File: src/rtl/vga_pkg.sv
// Default 640x480@60 raster timing for the VGA debug display scan generator.
package vga_pkg;

    localparam int CNT_W = 10;

    localparam int H_VIS  = 640;
    localparam int H_FP   = 16;
    localparam int H_SYNC = 96;
    localparam int H_BP   = 48;

    localparam int V_VIS  = 480;
    localparam int V_FP   = 10;
    localparam int V_SYNC = 2;
    localparam int V_BP   = 33;

    localparam int H_TOTAL  = H_VIS + H_FP + H_SYNC + H_BP;
    localparam int V_TOTAL  = V_VIS + V_FP + V_SYNC + V_BP;
    localparam int HS_START = H_VIS + H_FP;
    localparam int HS_END   = HS_START + H_SYNC;
    localparam int VS_START = V_VIS + V_FP;
    localparam int VS_END   = VS_START + V_SYNC;

endpackage

File: src/rtl/sig_delay.sv
// Enabled shift register of DLY stages with async active-low clear to a per-bit reset value.
module sig_delay #(
    parameter int             W       = 1,
    parameter int             DLY     = 1,
    parameter logic [W-1:0]   RST_VAL = '0
) (
    input  logic         clk,
    input  logic         rst_n,
    input  logic         en,
    input  logic [W-1:0] d,
    output logic [W-1:0] q
);

    logic [W-1:0] stage [DLY];

    // NOTE: these are flops, not RAM, so every stage is reset; the outputs must
    // come up at their inactive levels rather than whatever power-up left behind.
    always_ff @(posedge clk or negedge rst_n) begin
        if (!rst_n) begin
            for (int i = 0; i < DLY; i++) stage[i] <= RST_VAL;
        end else if (en) begin
            stage[0] <= d;
            for (int i = 1; i < DLY; i++) stage[i] <= stage[i-1];
        end
    end

    assign q = stage[DLY-1];

endmodule

File: src/rtl/vga_scan_gen.sv
// Raster scan generator: stage-0 pixel coordinates plus sync/blank aligned to a PIPE_DLY-deep
// render pipeline. Define VGA_SCAN_TICK_EN to add the i_tick pixel-enable port.
module vga_scan_gen
    import vga_pkg::CNT_W;
#(
    parameter int H_VIS    = vga_pkg::H_VIS,
    parameter int H_FP     = vga_pkg::H_FP,
    parameter int H_SYNC   = vga_pkg::H_SYNC,
    parameter int H_BP     = vga_pkg::H_BP,
    parameter int V_VIS    = vga_pkg::V_VIS,
    parameter int V_FP     = vga_pkg::V_FP,
    parameter int V_SYNC   = vga_pkg::V_SYNC,
    parameter int V_BP     = vga_pkg::V_BP,
    parameter bit SYNC_POL = 1'b0,
    parameter int PIPE_DLY = 2
) (
    input  logic             i_clk,
    input  logic             i_rst_n,
`ifdef VGA_SCAN_TICK_EN
    input  logic             i_tick,
`endif
    output logic [CNT_W-1:0] o_px_x,
    output logic [CNT_W-1:0] o_px_y,
    output logic             o_line_start,
    output logic             o_frame_start,
    output logic             o_video_on,
    output logic             o_hsync,
    output logic             o_vsync
);

    localparam int H_TOTAL  = H_VIS + H_FP + H_SYNC + H_BP;
    localparam int V_TOTAL  = V_VIS + V_FP + V_SYNC + V_BP;
    localparam int HS_START = H_VIS + H_FP;
    localparam int HS_END   = HS_START + H_SYNC;
    localparam int VS_START = V_VIS + V_FP;
    localparam int VS_END   = VS_START + V_SYNC;

    localparam logic [CNT_W-1:0] H_LAST = CNT_W'(H_TOTAL - 1);
    localparam logic [CNT_W-1:0] V_LAST = CNT_W'(V_TOTAL - 1);

    if (H_TOTAL > 1024 || V_TOTAL > 1024) begin : g_total_check
        $error("vga_scan_gen: H_TOTAL or V_TOTAL exceeds the 10-bit counter range");
    end
    if (PIPE_DLY < 1 || PIPE_DLY > 8) begin : g_dly_check
        $error("vga_scan_gen: PIPE_DLY must be in 1..8");
    end

    logic adv;
`ifdef VGA_SCAN_TICK_EN
    assign adv = i_tick;
`else
    assign adv = 1'b1;
`endif

    logic [CNT_W-1:0] h;
    logic [CNT_W-1:0] v;

    // NOTE: sequential state uses <= so every flop samples the pre-edge values of
    // its neighbours; blocking = here would make v see an already-updated h.
    always_ff @(posedge i_clk or negedge i_rst_n) begin
        if (!i_rst_n) begin
            h <= '0;
            v <= '0;
        end else if (adv) begin
            if (h == H_LAST) begin
                h <= '0;
                v <= (v == V_LAST) ? '0 : v + 1'b1;
            end else begin
                h <= h + 1'b1;
            end
        end
    end

    logic vis, hs, vs;
    assign vis = (int'(h) < H_VIS) && (int'(v) < V_VIS);
    assign hs  = (int'(h) >= HS_START) && (int'(h) < HS_END);
    assign vs  = (int'(v) >= VS_START) && (int'(v) < VS_END);

    // Bus order {video_on, hsync, vsync}; sync bits are stored at their pin level.
    localparam logic [2:0] DLY_RST = {1'b0, ~SYNC_POL, ~SYNC_POL};

    logic [2:0] dly_q;

    sig_delay #(
        .W       (3),
        .DLY     (PIPE_DLY),
        .RST_VAL (DLY_RST)
    ) u_sync_dly (
        .clk   (i_clk),
        .rst_n (i_rst_n),
        .en    (adv),
        .d     ({vis, hs ^ ~SYNC_POL, vs ^ ~SYNC_POL}),
        .q     (dly_q)
    );

    assign o_video_on = dly_q[2];
    assign o_hsync    = dly_q[1];
    assign o_vsync    = dly_q[0];

    assign o_px_x = h;
    assign o_px_y = v;

    // Counters sit at (0,0) during reset, so the pulses are masked by reset to stay low there.
    assign o_line_start  = i_rst_n & adv & (h == '0);
    assign o_frame_start = i_rst_n & adv & (h == '0) & (v == '0);

endmodule

File: config.mk
export PLATFORM = asap7
export DESIGN_NAME = vga_scan_gen
export DESIGN_NICKNAME = d
export VERILOG_FILES = /design/src/rtl/vga_pkg.sv /design/src/rtl/sig_delay.sv /design/src/rtl/vga_scan_gen.sv
export SDC_FILE = /design/constraint.sdc
export NUM_CORES = 1
export LEC_CHECK = 0
export BUFFER_PORTS_ARGS = -buffer_cell BUFx4_ASAP7_75t_R
export CORE_MARGIN = 1
export CORE_UTILIZATION = 37
export CORNER = TC
export CTS_BUF_LIST = BUFx4_ASAP7_75t_R BUFx8_ASAP7_75t_R
export DETAILED_ROUTE_END_ITERATION = 8
export GPL_TIMING_DRIVEN = 0
export PLACE_DENSITY = 0.63
export SYNTH_ARGS = -nofsm -noshare
export SYNTH_HDL_FRONTEND = slang
export SYNTH_SLANG_ARGS = --single-unit
File: constraint.sdc
# times in ps, capacitances in fF
create_clock -name i_clk -period 310 [get_ports i_clk]
set_input_delay 46.5 -clock i_clk [delete_from_list [all_inputs] [get_ports i_clk]]
set_output_delay 46.5 -clock i_clk [all_outputs]
set_load 0.5 [all_outputs]
== Word-level counts from Yosys, hierarchy flattened ==
Cells that the tools add are included.

* Logic and storage cells: 25
* Register bits: 26
* Bits of input ports: 2
* Output and inout bits: 25

* $lt $le $gt $ge: 6
* Bitwise operators: 4
* Eq/ne operators: 2
* Reductions and logical operators: 5
* Mux-type cells: 2
* Add/subtract/negate cells: 2

{| class="wikitable"
|+ Operator list
! cell !! count
|-
| adder 10 x 1 -> 10 bit, second input constant || 2
|-
| == test 10 bit, second input constant || 2
|-
| zero test 10 bit || 2
|-
| less-than comparator 10 bit, second input constant || 2
|-
| less-than comparator 10 x 9 -> 1 bit, second input constant || 2
|-
| 2-to-1 mux 10 bit || 2
|-
| >= comparator 10 bit, second input constant || 1
|-
| >= comparator 10 x 9 -> 1 bit, second input constant || 1
|-
| logical AND 1 bit || 3
|-
| bitwise AND 1 bit || 2
|-
| inverter 1 bit || 2
|}

== Logic depth before layout (Yosys ltp) ==
Gate-level depths: netlist of the first run.

* Word-level depth: 3
* Gate-level depth with buffers: 6
* Gate-level depth less buffers: 4

== Hierarchy ==
A second synthesis of the first run with hierarchy kept.

* Cells, all modules: 142
* Area, all modules: 20.514 um^2

{| class="wikitable"
|+ Modules (own cells, without submodules)
! module !! cells each !! seq. area each (um^2) !! area an instance (um^2) !! times used
|-
| vga_scan_gen || 116 || 7.582 || 16.417 || 1
|-
| sig_delay || 26 || 2.274 || 4.097 || 1
|}

== Worst setup path before layout of the first run ==
OpenSTA, ideal clock, no wires.

* Path type: register to register
* Start: reg h[0], in the netlist o_px_x[0]
* End: reg v[9], in the netlist o_px_y[9]
* Path slack: -6.5 ps
* Buffers on the path: 2
* Library setup time: 28.0 ps
* Arrival time: 288.5 ps
* Stages on the path, launching flop included: 7
* Cells stage by stage: DFFASRHQNx1 -> OR5x1 -> BUFx3 -> OR5x1 -> BUFx6f -> OR4x1 -> OAI21x1

* Word-level cells in the longest chain between the ends: 1

{| class="wikitable"
|+ Ends and longest elaborated chain
! item !! RTL line !! text
|-
| start, declared || vga_scan_gen.sv:55 || <nowiki>logic [CNT_W-1:0] h;</nowiki>
|-
| start signal, assigned || vga_scan_gen.sv:69 || <nowiki>h <= h + 1'b1;</nowiki>
|-
| == test 10 bit || vga_scan_gen.sv:65 || <nowiki>if (h == H_LAST) begin</nowiki>
|-
| end signal, assigned || vga_scan_gen.sv:67 || <nowiki>v <= (v == V_LAST) ? '0 : v + 1'b1;</nowiki>
|-
| end, declared || vga_scan_gen.sv:56 || <nowiki>logic [CNT_W-1:0] v;</nowiki>
|}

Every way passes these cells.
A chain may end at the register's enable or synchronous reset.

== Worst setup path after layout of the first run ==
* Start: reg h[0], in the netlist o_px_x[0]
* End: out o_frame_start

* Word-level cells in the longest chain between the ends: 3

{| class="wikitable"
|+ Ends and longest elaborated chain
! item !! RTL line !! text
|-
| zero test 10 bit || vga_scan_gen.sv:105 || <nowiki>assign o_frame_start = i_rst_n & adv & (h == '0) & (v == '0);</nowiki>
|-
| bitwise AND 1 bit (2 in a row) || vga_scan_gen.sv:105 ||
|-
| end, declared || vga_scan_gen.sv:25 || <nowiki>output logic o_frame_start,</nowiki>
|}

Every way passes these cells.

==> results of run 1 <==
## through the flow
step / hold slack [ps] / util / power [mW]
final: 12.30 / 0.5311 / 0.1154
after detailed placement: 46.95 / 0.4903 / 0.07083
after global placement: 46.75 / 0.4903 / 0.07080
after floorplan: 19.83 / - / 0.06846
after CTS: 14.46 / 0.5239 / 0.1162
after global routing: 14.07 / 0.5311 / 0.1187
## routing by layer
layer,track usage,up-vias
M5,0.02056,0
M1,-,568
M7,0,-
M3,0.1111,77
M2,0.1138,818
M6,0,0
M4,0.01782,20
## area by class of cell
cell class	instances	area, µm²
Buffer	5	0.5249
Tap cell	52	1.516
Fill cell	306	24.00
Sequential cell	26	9.856
Timing Repair Buffer	49	4.651
Multi-Input combinational cell	74	7.961
Inverter	28	1.225
Tie cell	26	1.137
Clock buffer	3	0.3062
## repair_timing
| action | CTS | global route |
|---|---|---|
| gates resized for setup | 6 | 1 |
| setup buffers | 14 | 8 |
| endpoints found under the setup margin | 6 | 7 |
| pin swaps | 7 | 5 |
| hold buffers | 1 | 0 |
| hold endpoints to repair | 7 | 0 |
## worst max path at each step
stage	startpoint	end	slack, ps	cells after the start
floorplan	o_px_x[1]	o_px_y[9]	2	6
global placement	o_px_x[0]	o_px_y[9]	-15	6
detailed placement	o_px_x[0]	o_px_y[9]	-14	6
CTS	o_px_x[5]	o_frame_start	-9	5
global route	o_px_x[0]	o_frame_start	-7	4
finish	o_px_x[0]	o_frame_start	-1	4
## logic make-up after synthesis
family	after synthesis
and+or+nand+nor	49
buffers and inverters	37
DFF	26
AOI/OAI and AO/OA	16
xor gates and xnor gates	9
other	1
## Yosys cell counts, drive strengths merged
cell / count / area share
AND3: 6 / 0.026
AOI211: 1 / 0.0088
OR3: 16 / 0.071
NOR2: 1 / 0.0044
NAND2: 2 / 0.0088
OR2: 3 / 0.013
DFFASRHQN: 26 / 0.50
BUF: 9 / 0.038
AND4: 3 / 0.015
XNOR2: 8 / 0.067
TIEHI: 1 / 0.0022
NOR3: 1 / 0.0081
AO21: 7 / 0.031
AOI21: 3 / 0.018
OR5: 5 / 0.029
NAND3: 1 / 0.0081
OR4: 5 / 0.026
INV: 28 / 0.062
AND5: 2 / 0.012
XOR2: 1 / 0.0081
OAI21: 5 / 0.029
AND2: 4 / 0.018
## flip-flops by register name (all words and copies together) (netlist names)
signal,count
u_sync_dly.q,3
o_px_x,10
o_px_y,10
u_sync_dly.stage,3
## worst register-to-register path, delay by kind of cell (launching register included)
family	cells	stage delay (ps)
AND/OR/NAND/NOR	3	137
XOR/XNOR	1	30
buffers and inverters	2	48
flip-flops	1	71
## power groups by stage
stage / registers (mW) / clock network (mW) / logic (mW)
final: 0.0642 / 0.0465 / 0.00476
after global routing: 0.0641 / 0.0494 / 0.00524
after CTS: 0.0642 / 0.0473 / 0.00472
after detailed placement: 0.0663 / 0 / 0.00450
after global placement: 0.0663 / 0 / 0.00448
after floorplan: 0.0663 / 0 / 0.00212
==> metrics list, run 1 <==
* Cell type group with the largest total delay on the critical path: simple AND/OR/NAND/NOR gates
* Maximum clock path buffer count: 2
- Width of the chip: 9.320 µm
* Setup Total Neg Slack: -1.225 ps
- Post-route insts no fill: 263
- During placement, the flow inserted port buffers numbering 26.
* Internal portion of total power: 82.43 µW
- Routed M4 length: 27 µm
* Net switching power: 32.92 µW
- Cell type with the highest occurrence count on the critical path: AND5x1_ASAP7_75t_R
- Parity-gate share of the synthesized area counting xor and xnor cells: 0.07500
* Clock latency reported for the late side of the worst-skew pair: 54 ps
- Antenna diodes: 0
* Arithmetic-cell share of the synthesized area counting full adders, half adders and majority gates: 0
- For this run the aggregate overflow at the end of global routing stands at 0.
- Setup repair after global routing could not meet its margin everywhere.
- Placed Cells incl. Taps: 241
* DP Area: 25.09 µm²
- The checks that failed: setup timing.
- Post-route clock period utilization: 1.004
- Of all nets on the critical path, the largest fanout is 4.
- Worst-path cell chain: AND4x1 -> AND5x1 -> AND5x1 -> BUFx4f
* Area fraction in compound gates after synthesis: 0.08676
- The synthesized netlist contains 25 unique library cells.
- Die Span Y: 9.320 µm
- Prior to clock tree synthesis, the placed netlist has a worst setup slack of -14.31 ps.
- The die covers 86.86 µm².
- Largest family of logic cells by synthesized area: simple AND/OR/NAND/NOR gates
- A synthesized cell averages 0.1437 µm².
* Sequential share of power: 0.556
* Total number of vias: 1483
* Post-detailed-route DRC marker count: 0
- Num ports: 27
* Worst Skew: 2.835 ps
- Setup slack on the critical path of the routed design comes to -1.225 ps.
* GRT Overall Usage: 0.05396
- Relative slew slack: 0.7840
- Clock-pin slew was measured on the worst setup and hold paths at 26 ps.
- In the final layout, the share of cells above drive strength 1 is 0.3318.
* Fmax: 3213 MHz
- Via count of the first global-routing pass: 1354
- After detailed routing, the number of vias per cell comes to 5.639.
- Count of yosys warnings during synthesis: 1
- STA puts the critical path data required time at 264 ps.
- The worst register-to-register path begins at o_px_x[1].
- Compared with the post-synthesis result, the final layout area differs by 37.06%.
- For this block, the initial DRC count from the detailed router was 48.
- Counting flops and latches in the post-synthesis netlist gives 26.
- The tool flagged a number of max-cap violations equal to 0.
- Standby leakage power: 26.78 nW
- For the pin with the worst max-slew slack, the measured transition is 69.12 ps.
* Endpoint kind of the worst setup timing path: output port
* Gate count of the mapped netlist: 138
- Cell chosen for the clock root: BUFx4_ASAP7_75t_R
- Leading cell types in the layout, fill and taps excluded: INVx1_ASAP7_75t_R (28), BUFx4_ASAP7_75t_R (28), DFFASRHQNx1_ASAP7_75t_R (26), TIEHIx1_ASAP7_75t_R (26), BUFx3_ASAP7_75t_R (22)
* Time the final worst path needs with I/O delays and setup: 311.2 ps
- The congestion estimate from routability-driven global placement came to 0.4946.
- For this configuration, the core starts out at a cell density of 0.3875.
- Number of buffers created by CTS: 3
- Total routed wire length on the M2 layer: 134 µm
* Largest net degree at the start of global routing: 28
- DR WL M3: 192 µm
- Critical path buffer and inverter count: 1
- Across all register-to-register paths, the minimum setup slack is 9 ps.
- After detailed routing, the total wire length is 370 µm.
- The critical path is of the reg2out type.
- Hold WC Path Type: in2async
- Status: finished, violations left
- Global-route wire length before repair: 610 µm
- Arrival time of data at the critical path endpoint: 265 ps
- The number of hold violations in the final report came to 0.
- TritonCTS clock tree: built
- Setup violation total in the final timing report: 1
- Of the total power, the share spent switching nets is 0.2853.
- The initialized floorplan defines 26 standard-cell rows.
* Clock share of power: 0.403
- Dividing the detail-routed wire length by the instance count gives 1.407 µm.
* Clock sinks: 26
- Maximum resistive drop on vdd: 1.494 mV
* Critical Path Max Stage Delay: 70 ps
* Maximum level of the CTS H-tree: 1
* Cell with the largest stage delay on the worst path: DFFASRHQNx1_ASAP7_75t_R
* Netlist area before placement: 19.83 µm²
- Of the total synthesized cell area, the portion taken by AND, OR, NAND and NOR gates is 0.2397.
- Of the total power, combinational logic draws 0.041.
* Post-DRT Antenna Nets: 0
- Area of the core: 51.18 µm²
- The number of max-slew violations in the final report came to 0.
- Layout Nets: 215
- Highest metal layer used by the detailed router: M5
- The finished cells cover 27.18 µm².
- Fraction of the yosys area taken by sequential cells: 0.4971
- Endpoint of the worst register-to-register path: o_px_y[6]
- The first TritonRoute pass finished after 2 iterations.
- Number of cell instances on the worst register-to-register path: 6
- The worst setup path is launched from a flop.
- HPWL after detailed placement: 254.4 µm
- Pwr Density: 4245 nW/µm²
(Power assumes the default switching activity.)
==> run 2, diff against run 1 <==
- SYNTH_HIERARCHICAL: not set -> 1
- SYNTH_MINIMUM_KEEP_SIZE: not set -> 0
==> run 2 against run 1 <==
The flow still finishes with violations (setup timing). Synthesized area rose by 3.5%. Final cell count up 2.3%. Register-to-register slack improved by 8 ps. Flip-flop and latch count unchanged. Setup slack got worse by 0.16 ps. Fmax barely moved. Sequential share of layout area fell by 1.1 points. Core utilization fell by 1.2 points. Worst hold slack lost 4.0 ps. Combinational power rose to 2.9 times the previous value. Via count rose by 3.7%. Global-route usage rose by 0.11 points. Critical path type unchanged. Largest power group unchanged.
==> metrics list, run 2 <==
- Status: finished, violations left
- Violated checks: setup timing
- After synthesis, the mean cell area works out to 0.1445 µm².
- For the finished layout, the period the worst path requires is 311.4 ps.
- The die is 9.446 µm wide.
- Hold WC Path Type: in2async
- Post-Route WL: 383 µm
- Via count of the first global-routing pass: 1422
- Clock latency reported for the late side of the worst-skew pair: 54 ps
* Gate count of the mapped netlist: 142
- Number of rows in the core area: 27
- Unrepaired setup endpoints after global routing: yes
* Synth async-reset ratio: 1.000
* Cell type group with the largest total delay on the critical path: simple AND/OR/NAND/NOR gates
- The pre-antenna-repair detailed-routing pass consisted of 4 iterations.
- Leaving out fill and tap cells, the most frequent cell in the layout is TIEHIx1_ASAP7_75t_R.
- Routed wire per std cell: 1.424 µm
- For this run, the register share of the synthesized area comes to 0.4805.
* Post-detailed-route DRC marker count: 0
- In this run the deepest clock path goes through 2 buffers.
- TritonCTS clock tree: built
* Fraction of post-synthesis cell area in the top cell type by area: 0.4805
- Routed M4 length: 29 µm
- After the flow finishes, the layout carries non-filler instances totaling 269.
* Post-DRT Antenna Nets: 0
- Area of the core: 53.93 µm²
- Largest area contributor in the synthesized netlist: DFFASRHQNx1_ASAP7_75t_R
- The netlist uses 29 different library cells.
* Fmax: 3211 MHz
- Critical Path Max Stage Delay: 67 ps
- CTS saw 26 sinks.
- CTS placed an instance of BUFx4_ASAP7_75t_R at the clock tree root.
- Setup violation total in the final timing report: 1
* Relative slew slack: 0.7840
- In the detailed route, the total length drawn on M3 is 200 µm.
- The number of placed instances, taps included, is 249.
- Final core utilization: 0.5193
- For the pin with the worst max-slew slack, the measured transition is 69.13 ps.
* Total Die Area: 89.23 µm²
- Max_cap viols: 0
- Worst Hold Margin: 8.312 ps
- Final global-route overflow total: 0
- List of most frequent post-synthesis cells: DFFASRHQNx1_ASAP7_75t_R (26), INVx1_ASAP7_75t_R (25), OR3x1_ASAP7_75t_R (13), AO21x1_ASAP7_75t_R (9)
- In the post-synthesis netlist, the cell with the most instances is DFFASRHQNx1_ASAP7_75t_R.
- The most used flip-flop cell after synthesis is DFFASRHQNx1_ASAP7_75t_R.
- Count of yosys warnings during synthesis: 33
- In the layout the commonest cells are TIEHIx1_ASAP7_75t_R (29), BUFx4_ASAP7_75t_R (28), DFFASRHQNx1_ASAP7_75t_R (26), INVx1_ASAP7_75t_R (25), BUFx3_ASAP7_75t_R (16).
* Ranking of synthesized cells by area: DFFASRHQNx1_ASAP7_75t_R (48%), OR3x1_ASAP7_75t_R (5.5%), INVx1_ASAP7_75t_R (5.3%)
- Final weighted congestion in routability-driven placement: 0.4974
- Number of synthesized register bits: 26
- The first global-routing pass estimated 638 µm of wire.
- The largest individual stage delay along the critical path comes from the cell DFFASRHQNx1_ASAP7_75t_R.
* Pre-CTS setup slack: -15.03 ps
* HPWL after detailed placement: 277.6 µm
- In this run the worst path has a maximum fanout of 3.
- Total routed wire length on the M2 layer: 136 µm
- Dividing the final minimum period by the clock period gives 1.004.
* Endpoint kind of the worst setup timing path: output port
* Pwr Density: 4978 nW/µm²
- Antenna diodes: 0
* Largest net degree at the start of global routing: 18
* Worst-path cell chain: AND4x1 -> AND5x1 -> AND5x2 -> BUFx6f
* Total number of vias: 1538
* Max-slew violation count: 0
- From bottom edge to top edge, the die measures 9.446 µm.
* Effective utilization at floorplan: 0.3804
- Across every metal layer, demand over resource in global routing totals 0.05507.
* Final count of hold timing violations: 0
- For the worst setup path, the data arrival time is 265 ps.
- Worst-case setup margin in the final layout: -1.385 ps
- Required time at the endpoint of the critical path: 264 ps
- Maximum level of the CTS H-tree: 1
- TritonCTS created 3 clock buffers.
- Reg clk slew, reported paths: 28 ps
* Area added between synthesis and finish: 36.53%
* Vias per inst: 5.717
- The detailed router finished its first iteration with 19 violations.
* Num ports: 27
* Classification of the worst setup path: reg2out
- For the final database, setup skew stands at 2.644 ps.
- Startpoint types: flop
- Critical path buffer and inverter count: 1
- The count of buffers added on input and output ports is 26.
* Maximum resistive drop on vdd: 1.736 mV
* Setup Total Neg Slack: -1.385 ps
- For this design the static power due to leakage is 26.23 nW.
- Layout Nets: 218
- Netlist area before placement: 20.51 µm²
- Fraction of final layout cells with drive strength greater than 1: 0.3535
run 2: cell count changes after synthesis, sizes merged, moves of 2 or more:
cell / previous run / this run
INV: 28 / 25
NOR2: 1 / 3
AO21: 7 / 10
AND3: 6 / 3
NAND2: 2 / 5
OR3: 16 / 13
OA21: 0 / 4
BUF: 9 / 7
OA211: 0 / 2
run 2: kinds of logic (layout without fill, tap and decap cells):
| logic type | after synthesis | in the layout | synth area share |
|---|---|---|---|
| other | 2 | 29 | 0.004264 |
| DFF | 26 | 26 | 0.4805 |
| xor gates and xnor gates | 8 | 8 | 0.06326 |
| buffers and inverters | 32 | 78 | 0.08813 |
| and+or+nand+nor | 48 | 48 | 0.2296 |
| AOI/OAI and AO/OA | 26 | 26 | 0.1343 |
run 2: stage by stage:
step	total power [mW]	instance area, µm²
finish	0.1394	28.01
global route	0.1446	28.01
CTS	0.1409	27.45
detailed placement	0.08289	25.92
global placement	0.08281	25.92
floorplan	0.07829	21.70
run 2: worst reg2reg max path: stages, from the launching register on:
cell	delay, ps
DFFASRHQNx1_ASAP7_75t_R	73
OR5x1_ASAP7_75t_R	53
OR5x1_ASAP7_75t_R	63
BUFx3_ASAP7_75t_R	40
OR3x1_ASAP7_75t_R	37
OAI21x1_ASAP7_75t_R	9
run 2: area by class of cell:
| class | instances | area [µm²] |
|---|---|---|
| fill | 292 | 25.92 |
| sequential | 26 | 9.856 |
| multi-input combinational | 82 | 8.938 |
| timing repair buffer | 43 | 4.155 |
| tap | 54 | 1.575 |
| tie | 29 | 1.268 |
| inverter | 25 | 1.094 |
| buffer | 6 | 0.6415 |
| clock buffer | 4 | 0.4811 |
run 2: where the power goes:
part           internal, mW  switching [mW]  leakage, nW
registers            0.0664         0.00109         4.18
logic               0.00640         0.00739         21.5
clock network        0.0284          0.0297        0.597
run 2: per-layer routing:
metal  vias to the layer above  share of wire  track usage
M1                         589              -            -
M3                          87           0.52       0.1166
M4                          22          0.076      0.01526
M7                           -              0            0
M5                           0          0.042      0.02272
M2                         840           0.36       0.1131
M6                           0              0            0
run 2: worst paths after layout:
path | from | end | cells past startpoint | slack [ps]
max in group asynchronous | i_rst_n | o_px_x[3] | 3 | 240
min in group i_clk | o_px_y[9] | o_px_y[9] | 1 | 70
setup reg to reg | o_px_x[2] | o_px_y[2] | 5 | 17
hold reg to reg | o_px_y[9] | o_px_y[9] | 1 | 70
hold / removal | i_rst_n | o_px_y[0] | 2 | 8
setup / recovery | o_px_x[0] | o_frame_start | 4 | -1
run 2: what timing repair did:
action,CTS,global route
endpoints found under the hold margin,11,0
resized for setup,2,2
setup buffers,10,5
pin swaps,3,4
hold buffers,2,0
endpoints found under the setup margin,8,5
==> run 3, diff against run 2 <==
- SKIP_LAST_GASP: not set -> 1
==> run 3 against run 2 <==
Clock power barely moved. The run still ends with setup timing unresolved. Critical path depth stayed put. Non-clock buffer count stayed put. Largest power group unchanged. Critical endpoint unchanged.
==> metrics list, run 3 (synthesis results as in run 2) <==
* Combinational cell fraction of total power: 0.099
- Pre-Repair DR Iteration Count: 2
- Area added between synthesis and finish: 35.54%
* Max-slew violation count: 0
- Area of the core: 53.93 µm²
- Across the VDD grid, the largest voltage drop is 1.727 mV.
- The slowest stage of the critical path is the DFFASRHQNx1_ASAP7_75t_R cell.
- The worst path in the final design needs a cycle of 311.6 ps, including I/O delays and setup.
* Num ports: 27
* Vias per inst: 5.703
* Placed Cells incl. Taps: 249
- The final layout contains 218 nets.
- Classification of the worst setup path: reg2out
* HPWL after detailed placement: 277.6 µm
* Worst Hold Margin: 7.710 ps
- Grouping stages by cell kind, the critical path spends the most delay in simple AND/OR/NAND/NOR gates.
- Internal portion of total power: 101.2 µW
- Of the total power, the share spent switching nets is 0.2751.
- Worst-case setup margin in the final layout: -1.595 ps
* Via count of the first global-routing pass: 1422
- DRC marker count from the first detailed-route iteration: 25
- Global-route wire length before repair: 638 µm
- Total routed wire length on the M2 layer: 138 µm
- At the worst endpoint, the required time is 264 ps.
* Die Span Y: 9.446 µm
* Fraction of final layout cells with drive strength greater than 1: 0.3488
- Relative slew slack: 0.8049
* Number of rows in the core area: 27
- Antenna diodes: 0
* Worst Skew: 3.615 ps
- Number of gates on the worst path with buffers counted: 4
* Highest metal layer used by the detailed router: M5
- GRT Overall Usage: 0.05507
- Standby leakage power: 26.00 nW
- After detailed routing, the M4 layer carries 27 µm of wire.
* Maximum clock path buffer count: 2
- Number of buffers created by CTS: 3
- Clock latency reported for the late side of the worst-skew pair: 55 ps
- Critical Path Max Stage Delay: 67 ps
- Post-detailed-route DRC marker count: 0
- Setup repair after global routing could not meet its margin everywhere.
- For this run, the top clock speed supported by timing is 3209 MHz.
- In this run the power spent charging and discharging nets is 38.42 µW.
* Origin of the worst setup path: o_px_x[0]
- Most common cell after layout, fill and taps aside: TIEHIx1_ASAP7_75t_R
- The signal on the critical path passes through AND4x1 -> AND5x1 -> AND5x1 -> BUFx4f.
- TritonCTS built the clock tree.
- Setup violation total in the final timing report: 1
- Final weighted congestion in routability-driven placement: 0.4974
* Number of cell instances on the worst register-to-register path: 5
- From left edge to right edge, the die measures 9.446 µm.
- The floorplan step defined a die boundary enclosing 89.23 µm².
- The initial utilization of the core area, before any placement, comes to 0.3804.
* Pwr Density: 5023 nW/µm²
- Post-route clock period utilization: 1.005
* Reg-to-reg setup timing slack: 14 ps
- Status: finished, violations left
- At the pin with the least slew margin, the transition time is 62.43 ps.
- Of the total power, the clock network draws 0.418.
- Global routing finished with a remaining overflow of 0.
* Endpoint kind of the worst setup timing path: output port
- Routed wire per std cell: 1.420 µm
- In this run the worst setup path terminates at o_frame_start.
- Largest net degree at the start of global routing: 18
- Endpoint of the worst register-to-register path: o_px_y[2]
- Post-Route WL: 382 µm
- CTS built an H-tree with a depth of 1.
- Clock sinks: 26
- The library cells used most frequently in the layout, excluding fill and tap cells, are TIEHIx1_ASAP7_75t_R (29), BUFx4_ASAP7_75t_R (28), DFFASRHQNx1_ASAP7_75t_R (26), INVx1_ASAP7_75t_R (25), BUFx3_ASAP7_75t_R (16).
- Total number of vias: 1534
- Max_cap viols: 0
* Post-DRT Antenna Nets: 0
- DR WL M3: 200 µm
- Reg clk slew, reported paths: 28 ps
- Worst flop-to-flop path startpoint: o_px_x[2]
- The cell that appears most often on the critical path is AND5x1_ASAP7_75t_R.
* Number of buffers inserted by port buffering: 26
- The share of total power dissipated in sequential elements is 0.483.
* Post-route insts no fill: 269
- In this run the worst hold path is classified as in2async.
- Final count of hold timing violations: 0
- The root buffer cell chosen for the clock tree is BUFx4_ASAP7_75t_R.
- Violated checks: setup timing
* Critical path buffer and inverter count: 1
* Startpoint types: flop
- Arrival time of data at the critical path endpoint: 265 ps
* Critical-path maximum fanout: 3
-- run 3: cell types whose count changed in the layout (fill, tap and decap cells not counted) --
cell	previous run	this run
AND5x1_ASAP7_75t_R	1	2
AND5x2_ASAP7_75t_R	1	0
BUFx4f_ASAP7_75t_R	0	1
BUFx6f_ASAP7_75t_R	1	0
-- run 3: final cells by class --
cell class / count / area [µm²]
flip-flops and latches: 26 / 9.856
well taps: 54 / 1.575
repair buffers: 43 / 4.126
inverters: 25 / 1.094
plain buffers: 6 / 0.6415
fillers: 292 / 26.13
multi-input cells: 82 / 8.763
tie cells: 29 / 1.268
clock buffers: 4 / 0.4811
-- run 3: worst min path at each step --
stage	start	to	slack (ps)	cells after the start
floorplan	i_rst_n	u_sync_dly/q[0]	20	0
global placement	o_px_x[0]	o_px_x[0]	61	0
detailed placement	o_px_x[0]	o_px_x[0]	61	0
CTS	i_rst_n	o_px_y[0]	8	2
global route	i_rst_n	o_px_y[0]	8	2
finish	i_rst_n	o_px_x[8]	8	2
-- run 3: power groups by stage --
| stage | Sequential [mW] | Clock, mW | Combinational [mW] |
|---|---|---|---|
| floorplan | 0.0696 | 0 | 0.00874 |
| global route | 0.0675 | 0.0623 | 0.0148 |
| detailed placement | 0.0696 | 0 | 0.0133 |
| finish | 0.0675 | 0.0584 | 0.0138 |
| global placement | 0.0696 | 0 | 0.0132 |
| CTS | 0.0675 | 0.0597 | 0.0137 |
-- run 3: layer usage --
| layer | vias to the layer above | track usage |
|---|---|---|
| M1 | 589 | - |
| M2 | 840 | 0.1131 |
| M3 | 85 | 0.1166 |
| M4 | 20 | 0.01526 |
| M5 | 0 | 0.02272 |
| M6 | 0 | 0 |
| M7 | - | 0 |
-- run 3: through the flow --
step | power [mW] | area (µm²) | utilization | setup TNS [ps] | setup WS (ps)
2_1_floorplan | 0.07829 | 21.70 | - | 0 | 3.123
3_3_place_gp | 0.08281 | 25.92 | 0.4807 | -44.13 | -15.00
3_5_place_dp | 0.08289 | 25.92 | 0.4807 | -46.41 | -15.03
4_1_cts | 0.1409 | 27.45 | 0.5091 | -9.918 | -9.918
5_1_grt | 0.1446 | 27.80 | 0.5155 | -8.605 | -8.605
6_report | 0.1397 | 27.80 | 0.5155 | -1.595 | -1.595
-- run 3: what timing repair did --
item | 4_1_cts | 5_1_grt
pin swaps | 3 | 3
setup endpoints to repair | 8 | 5
endpoints found under the hold margin | 11 | 0
hold buffers | 2 | 0
resized for setup | 2 | 0
setup buffers | 10 | 5
gates cloned | 0 | 0
